`src/rtl/phy_init_seq_multi_pkg.sv`:
```
// phy_init_seq_multi_pkg: shared state encoding and helpers for the staggered PHY initialiser
package phy_init_seq_multi_pkg;

    typedef enum logic [1:0] {IDLE, ASSERT, HOLD, SETTLE} state_t;

    function automatic int max3(input int a, input int b, input int c);
        max3 = (a > b) ? ((a > c) ? a : c) : ((b > c) ? b : c);
    endfunction

    function automatic logic [2:0] first_set(input logic [7:0] v);
        first_set = '0;
        for (int i = 7; i >= 0; i--)
            if (v[i]) first_set = 3'(i);
    endfunction

endpackage

```
`src/rtl/phy_seq_timer.sv`:
```
// phy_seq_timer: loadable down-counter that parks at zero
module phy_seq_timer #(
    parameter int W = 4
) (
    input  logic         clk_50,
    input  logic         reset,
    input  logic         load_i,
    input  logic [W-1:0] load_val_i,
    output logic [W-1:0] cnt_o,
    output logic         zero_o
);

    logic [W-1:0] cnt_q;

    // load wins over counting; no wrap below zero
    always_ff @(posedge clk_50) begin
        if (reset) cnt_q <= '0;
        else if (load_i) cnt_q <= load_val_i;
        else if (cnt_q != '0) cnt_q <= cnt_q - 1'b1;
    end

    assign cnt_o  = cnt_q;
    assign zero_o = (cnt_q == '0);

endmodule

```
`src/rtl/phy_init_seq_multi.sv`:
```
// phy_init_seq_multi: sequences NUM_PHY PHYs through reset, strap hold and settle one at a time
module phy_init_seq_multi
    import phy_init_seq_multi_pkg::*;
#(
    parameter int NUM_PHY       = 2,
    parameter int STRAP_W       = 14,
    parameter int RST_CYCLES    = 50000,
    parameter int HOLD_CYCLES   = 50,
    parameter int SETTLE_CYCLES = 250000
) (
    input  logic                       clk_50,
    input  logic                       reset,
    input  logic [NUM_PHY*STRAP_W-1:0] strap_cfg,
    input  logic [NUM_PHY-1:0]         reinit_req,
    output logic [NUM_PHY*STRAP_W-1:0] strap_out,
    output logic [NUM_PHY-1:0]         strap_oe,
    output logic [NUM_PHY-1:0]         phy_hw_rst_n,
    output logic [NUM_PHY-1:0]         phy_ready,
    output logic                       busy
);

    localparam int CW = $clog2(max3(RST_CYCLES, HOLD_CYCLES, SETTLE_CYCLES) + 1);
    localparam int KW = (NUM_PHY > 1) ? $clog2(NUM_PHY) : 1;

    state_t                     state_q, state_d;
    logic [KW-1:0]              k_q, k_d;
    logic [NUM_PHY-1:0]         pending_q, pend_d, accept;
    logic [NUM_PHY*STRAP_W-1:0] strap_q;
    logic [NUM_PHY-1:0]         oe_q, rst_n_q, ready_q;
    logic                       busy_q, restart, tload, zero;
    logic [CW-1:0]              tval, tcnt;

    phy_seq_timer #(.W(CW)) u_timer (
        .clk_50     (clk_50),
        .reset      (reset),
        .load_i     (tload),
        .load_val_i (tval),
        .cnt_o      (tcnt),
        .zero_o     (zero)
    );

    // next state, pending mask and timer reloads; a restart of the active channel
    // loads one extra cycle so it matches the IDLE-select cycle of a normal re-init
    always_comb begin
        restart = (state_q != IDLE) && reinit_req[k_q];
        accept  = reinit_req & ready_q;
        state_d = state_q;
        k_d     = k_q;
        pend_d  = pending_q | accept;
        tload   = restart;
        tval    = CW'(RST_CYCLES);
        case (state_q)
            IDLE: if (|pending_q) begin
                state_d = ASSERT;
                k_d     = KW'(first_set(8'(pending_q)));
                tload   = 1'b1;
                tval    = CW'(RST_CYCLES - 1);
            end
            ASSERT: if (zero) begin
                state_d = HOLD;
                tload   = 1'b1;
                tval    = CW'(HOLD_CYCLES - 1);
            end
            HOLD: if (zero) begin
                state_d = SETTLE;
                tload   = 1'b1;
                tval    = CW'(SETTLE_CYCLES - 1);
            end
            default: if (zero) begin
                state_d     = IDLE;
                pend_d[k_q] = 1'b0;
            end
        endcase
        if (restart) begin
            state_d     = ASSERT;
            tload       = 1'b1;
            tval        = CW'(RST_CYCLES);
            pend_d[k_q] = 1'b1;
        end
    end

    // sequencer state and per-channel registered pin controls
    always_ff @(posedge clk_50) begin
        if (reset) begin
            state_q   <= IDLE;
            k_q       <= '0;
            pending_q <= '1;
            strap_q   <= strap_cfg;
            oe_q      <= '1;
            rst_n_q   <= '0;
            ready_q   <= '0;
            busy_q    <= 1'b1;
        end else begin
            state_q   <= state_d;
            k_q       <= k_d;
            pending_q <= pend_d;
            busy_q    <= (state_d != IDLE) || (|pend_d);
            for (int j = 0; j < NUM_PHY; j++)
                if (accept[j]) begin
                    ready_q[j]                   <= 1'b0;
                    rst_n_q[j]                   <= 1'b0;
                    oe_q[j]                      <= 1'b1;
                    strap_q[j*STRAP_W +: STRAP_W] <= strap_cfg[j*STRAP_W +: STRAP_W];
                end
            if (restart) begin
                rst_n_q[k_q]                   <= 1'b0;
                oe_q[k_q]                      <= 1'b1;
                strap_q[k_q*STRAP_W +: STRAP_W] <= strap_cfg[k_q*STRAP_W +: STRAP_W];
            end else if (zero && state_q == ASSERT) rst_n_q[k_q] <= 1'b1;
            else if (zero && state_q == HOLD) oe_q[k_q] <= 1'b0;
            else if (zero && state_q == SETTLE) ready_q[k_q] <= 1'b1;
        end
    end

    assign strap_out    = strap_q;
    assign strap_oe     = oe_q;
    assign phy_hw_rst_n = rst_n_q;
    assign phy_ready    = ready_q;
    assign busy         = busy_q;

endmodule

```
`config.mk`:
```
export PLATFORM = asap7
export DESIGN_NAME = phy_init_seq_multi
export DESIGN_NICKNAME = d
export VERILOG_FILES = /design/src/rtl/phy_init_seq_multi_pkg.sv /design/src/rtl/phy_seq_timer.sv /design/src/rtl/phy_init_seq_multi.sv
export SDC_FILE = /design/constraint.sdc
export NUM_CORES = 1
export LEC_CHECK = 0
export BUFFER_PORTS_ARGS = -buffer_cell BUFx2_ASAP7_75t_R
export CORE_ASPECT_RATIO = 1.1
export CORE_UTILIZATION = 37
export CORNER = TC
export CTS_BUF_LIST = BUFx4_ASAP7_75t_R BUFx8_ASAP7_75t_R
export DETAILED_ROUTE_END_ITERATION = 8
export PLACE_DENSITY = 0.62
export SETUP_SLACK_MARGIN = 15.0
export SLEW_MARGIN = 10
export SYNTH_ARGS = -nofsm -noshare
export SYNTH_HDL_FRONTEND = slang
export SYNTH_HIERARCHICAL = 1
export SYNTH_MINIMUM_KEEP_SIZE = 0
export SYNTH_SLANG_ARGS = --single-unit
```
`constraint.sdc`:
```
# times in ps, capacitances in fF
create_clock -name clk_50 -period 640 [get_ports clk_50]
set_input_delay 64 -clock clk_50 [delete_from_list [all_inputs] [get_ports clk_50]]
set_output_delay 64 -clock clk_50 [all_outputs]
set_load 2 [all_outputs]
```
==> results of run 1 <==
[path summary, 6_finish.rpt]
path / end / slack (ps)
worst max-delay path: u_timer/cnt_o[11] / 155
worst min-delay path: strap_out[5] / 23
worst max register to register: u_timer/cnt_o[11] / 155
worst min register to register: strap_oe[1] / 53
[power by group]
group | leakage, nW | switching, mW | internal [mW]
clock | 2.10 | 0.0398 | 0.0431
sequential | 13.1 | 0.00800 | 0.120
combinational | 23.4 | 0.0317 | 0.0318
total | 38.6 | 0.0796 | 0.194
[layer usage]
| layer | global-route usage (%) | wire, um | up-vias |
|---|---|---|---|
| M1 | - | - | 1185 |
| M2 | 11.7 | 282 | 1511 |
| M3 | 10.9 | 332 | 137 |
| M4 | 2.93 | 69 | 42 |
| M5 | 3.35 | 38 | 0 |
| M6 | 0 | 0 | 0 |
| M7 | 0 | 0 | - |
[metrics by stage]
stage | setup WS (ps) | util, % | hold slack, ps | instances | cell area [um^2]
final | 155 | 44.5 | 22.6 | 459 | 48.0
after global routing | 131 | 44.5 | 17.7 | 459 | 48.0
after CTS | 153 | 44.5 | 20.4 | 459 | 48.0
after detailed placement | 154 | 42.9 | 53.8 | 443 | 46.3
after global placement | 165 | 42.9 | 52.9 | 443 | 46.3
after floorplan | 227 | - | 51.4 | 316 | 41.0
[critical path: stages (launching register included)]
cell	delay, ps
DFFHQNx1	76
AND5x2	70
AND5x2	78
NAND2x1	26
NOR2x1	23
AO221x1	27
BUFx3	41
INVx1	49
OA211x2	58
AOI211x1	15
[flip-flops by register name, summed over array words and instances (netlist names)]
name           cells
k_q                1
strap_out         28
pending_q          2
phy_ready          2
busy               1
phy_hw_rst_n       2
strap_oe           2
state_q            2
u_timer/cnt_o     18
[layout make-up]
type / count / area (um^2)
tie: 3 / 0.131
inverter: 52 / 2.27
multi-input combinational: 183 / 19.7
sequential: 58 / 16.9
tap: 80 / 2.33
timing repair buffer: 67 / 4.90
clock buffer: 12 / 1.44
fill: 571 / 59.9
clock inverter: 4 / 0.292
==> flow_summary.yaml, run 1 <==
cts:
  cts_max_path_buffers: 2
  tritoncts: "done"
  cts_sinks: 58
  cts.root.buffer_cell: "BUFx4"
  cts_setup_buffers: 0
  ctsHoldBuffers: 0
  clk_latency_ps: 60
  resized_after_cts: 0
  worst_setup_hold_path_clk_slew_ps: 20
  ctsHtreeMaxLevel: 3
  numCtsBuffers: 9
hold_path:
  min_path_type: "primary input to register"
  timing.hold.worst.start: "strap_cfg[5]"
  worst_hold_path_stage_count: 2
worst_setup_path:
  cp_data_required_time_ps: 687
  startpoint_type: "register"
  worstPathMaxFanout: 22
  worstPathArrival_ps: 532
  reg2regPathDepth: 9
  critical_path.endpoint_type: "register"
  crit_path_launch: "u_timer/cnt_o[0]"
  start_to_end_type_of_the_worst_setup_path: "register to register"
  worstReg2RegStart: "u_timer/cnt_o[0]"
detailed_routing:
  post_drt_wl_per_cell_um: 1.58
  detailed_route_iter0_violations: 102
  ant_nets: 0
  avgViaCountPerCell: 6.26
  num_vias: 2875
  routed_wirelength_um: 723
  drc: 0
  drtPass1Iterations: 3
floorplanning:
  chipWidth_um: 12.0
  die_ht_um: 13.0
  core-area_um2: 108
  floorplan.initialDensity_pct: 37.9
  dieArea_um2: 157
  cell_row_count: 40
  floorplan.io_pins: 67
final_layout:
  mostFrequentLayoutCell: "BUFx2"
  final_nets: 406
  antennaDiodeCount: 0
  layout-area-overhead-vs-synth_pct: 17.3
  drive_above_1_share_pct: 37.7
  most_frequent_cells_in_the_layout: "BUFx2 (66), DFFHQNx1 (58), INVx1 (52)"
yosys:
  synth_area_per_cell_um2: 0.130
  number_of_cells_produced_by_synthesis: 314
  yosysWarningCount: 33
  synth.cell_area_um2: 40.9
pwr:
  post-layout-total-power_uw: 274
  pwr_density_cell_mw_per_mm2: 5710
  power_leakage_nw: 38.6
  peak_supply_drop_mv: 1.73
global_routing:
  first_global_vias: 2760
  gr-usage-all-layers_pct: 5.83
  pin_count_of_the_biggest_net_entering_global_routing: 31
  global_route.overflow_total: 0
  grt_pass1_wl_um: 1190
placement:
  portBuffers: 66
  finalWeightedCongestion: 0.533
  dpl_hpwl_um: 523
run:
  max-cap-violations: 0
sta:
  slew_headroom_pct: 20.6
  clock_skew_ps: 3.45
  finalCriticalPeriod_ps: 485
  finalHoldViolCount: 0
  worst_pin_slew_ps: 254
  share_of_the_clock_period_used_by_the_worst_path_after_layout_pct: 75.9
  unrepaired_setup_endpoints_after_global_routing: "no"
  achievable-frequency_mhz: 2060
  final_number_of_max_transition_violations: 0
  sum_of_negative_setup_slack_ps: 0
  setup_viol_count_final: 0
status:
  outcome: "completed"
Power figures use the tool's default switching activity.
==> inputs of run 2 (changes only) <==
--- a/config.mk
+++ b/config.mk
@@ -5,13 +5,14 @@
 export SDC_FILE = /design/constraint.sdc
 export NUM_CORES = 1
 export LEC_CHECK = 0
+export ABC_AREA = 1
 export BUFFER_PORTS_ARGS = -buffer_cell BUFx2_ASAP7_75t_R
 export CORE_ASPECT_RATIO = 1.1
 export CORE_UTILIZATION = 37
 export CORNER = TC
 export CTS_BUF_LIST = BUFx4_ASAP7_75t_R BUFx8_ASAP7_75t_R
 export DETAILED_ROUTE_END_ITERATION = 8
-export PLACE_DENSITY = 0.62
+export PLACE_DENSITY = 0.64
 export SETUP_SLACK_MARGIN = 15.0
 export SLEW_MARGIN = 10
 export SYNTH_ARGS = -nofsm -noshare
==> constraint.sdc (replaced) <==
# times in ps, capacitances in fF
create_clock -name clk_50 -period 410 [get_ports clk_50]
set_input_delay 41 -clock clk_50 [delete_from_list [all_inputs] [get_ports clk_50]]
set_output_delay 41 -clock clk_50 [all_outputs]
set_load 2 [all_outputs]
==> flow_summary.yaml, run 2 <==
worst_setup_path:
  worstPathCellList: "NAND2x1 -> NOR2x1 -> NAND3x2 -> NOR3x2 -> NAND2x2 -> INVx3 -> NAND3x2 -> NAND2x2 -> OR3x2 -> BUFx6f -> AOI21x1 -> BUFx6f -> NAND2x1 -> AOI21x1"
  crit_slowest_cell: "DFFHQNx1"
  cp_slowest_stage_delay_ps: 57
  crit_buf_inv: 3
  worstPathMaxFanout: 6
  worstReg2RegStart: "u_timer/cnt_o[6]"
  startpoint_type: "register"
  start_to_end_type_of_the_worst_setup_path: "register to register"
  critical_path.endpoint_type: "register"
  worstPathArrival_ps: 431
  cp_data_required_time_ps: 457
  crit_path_launch: "u_timer/cnt_o[6]"
  critical-path-top-delay-family: "simple AND/OR/NAND/NOR gates"
sta:
  setup_viol_count_final: 0
  slew_headroom_pct: 69.3
  share_of_the_clock_period_used_by_the_worst_path_after_layout_pct: 93.8
  worst_pin_slew_ps: 98.4
  finalCriticalPeriod_ps: 384
  clock_skew_ps: 3.52
  final_number_of_max_transition_violations: 0
  finalHoldViolCount: 0
  unrepaired_setup_endpoints_after_global_routing: "no"
  sum_of_negative_setup_slack_ps: 0
  achievable-frequency_mhz: 2600
final_layout:
  final_nets: 513
  antennaDiodeCount: 0
  filler_cell_count: 614
  most_frequent_cells_in_the_layout: "BUFx2 (96), INVx1 (62), DFFHQNx1 (58)"
  max_reg_flops: 28
  final_design_area_no_fill_um2: 56.6
  mostFrequentLayoutCell: "BUFx2"
  drive_above_1_share_pct: 39.4
  layout-area-overhead-vs-synth_pct: 28.5
global_routing:
  pin_count_of_the_biggest_net_entering_global_routing: 31
  global_route.overflow_total: 0
  gr-usage-all-layers_pct: 6.15
  grt_pass1_wl_um: 1310
  first_global_vias: 3131
placement:
  dpl_hpwl_um: 576
  place_area_um2: 50.9
  finalWeightedCongestion: 0.549
  portBuffers: 66
detailed_routing:
  drtPass1Iterations: 2
  detailed_route_iter0_violations: 55
  num_vias: 3054
  avgViaCountPerCell: 5.37
  post_drt_wl_per_cell_um: 1.37
  routed.top_layer: "M5"
  wire_length_on_m2_um: 293
  routed_wirelength_um: 781
  wl_m3_um: 381
  ant_nets: 0
  drc: 0
  route.m4.wl_um: 71
cts:
  ctsHtreeMaxLevel: 3
  tritoncts: "done"
  cts_max_path_buffers: 2
  clk_latency_ps: 61
  numCtsBuffers: 9
  worst_setup_hold_path_clk_slew_ps: 20
  cts.root.buffer_cell: "BUFx4"
  cts_sinks: 58
pwr:
  p_sw_uw: 138
  p_sw_share_pct: 31.0
  proportion_of_power_drawn_by_flip_flops_and_latches_pct: 44.4
  power_leakage_nw: 47.4
  cell_internal_pwr_uw: 308
  post-layout-total-power_uw: 446
  power.share.clock_pct: 26.5
  combinationalPowerShare_pct: 29.1
  pwr_density_cell_mw_per_mm2: 7880
  peak_supply_drop_mv: 2.81
floorplanning:
  core-area_um2: 118
  floorplan.io_pins: 67
  cell_row_count: 42
  die_ht_um: 13.4
  floorplan.initialDensity_pct: 37.5
  chipWidth_um: 12.4
  dieArea_um2: 167
yosys:
  synth.cell_area_um2: 44.0
  number_of_cells_produced_by_synthesis: 357
  synth_area_per_cell_um2: 0.123
  yosysWarningCount: 33
status:
  outcome: "completed"
hold_path:
  timing.hold.worst.start: "reset"
  min_path_type: "primary input to register"
run:
  max-cap-violations: 0
## run 2: layout make-up
type	instances	area, um^2	area share [%]
multi-input cells	217	22.8	40.2
clock buffers	12	1.30	2.29
inverters	67	3.06	5.41
repair buffers	125	9.77	17.3
flip-flops and latches	58	16.9	29.9
well taps	84	2.45	4.33
clock inverters	3	0.190	0.335
tie cells	3	0.131	0.232
## run 2: worst paths after layout
| kind | to | slack, ps | cells past startpoint |
|---|---|---|---|
| worst max-delay path | u_timer/cnt_o[12] | 26 | 14 |
| worst min-delay path | u_timer/cnt_o[12] | 11 | 2 |
| worst max register to register | u_timer/cnt_o[12] | 26 | 14 |
| worst min register to register | strap_out[10] | 53 | 1 |
## run 2: power by group through the flow
stage          combinational (mW)  clock [mW]  sequential [mW]
2_1_floorplan              0.0959           0            0.202
3_3_place_gp                0.113           0            0.205
3_5_place_dp                0.113           0            0.205
4_1_cts                     0.124       0.121            0.198
5_1_grt                     0.137       0.126            0.199
6_report                    0.130       0.118            0.198
## run 2: routing by layer
metal	global-route usage (%)	up-vias
M1	-	1332
M2	12.0	1552
M3	12.0	126
M6	0	0
M5	2.82	0
M7	0	-
M4	3.45	44
## run 2: through the flow
| stage | cells | hold WS, ps | util, % | setup WS [ps] |
|---|---|---|---|---|
| global route | 569 | 8.12 | 48.1 | 13.6 |
| global placement | 503 | 52.5 | 43.3 | 5.59 |
| finish | 569 | 11.2 | 48.1 | 25.6 |
| floorplan | 359 | 38.4 | - | 8.10 |
| CTS | 553 | 9.62 | 46.9 | 15.2 |
| detailed placement | 503 | 53.1 | 43.3 | -1.18 |
## run 2: what timing repair did
action,in CTS,in global routing
gates cloned,0,2
endpoints found under the setup margin,11,15
hold buffers,28,0
setup buffers,7,14
hold endpoints to repair,28,0
resized for setup,1,3
pin swaps,1,8
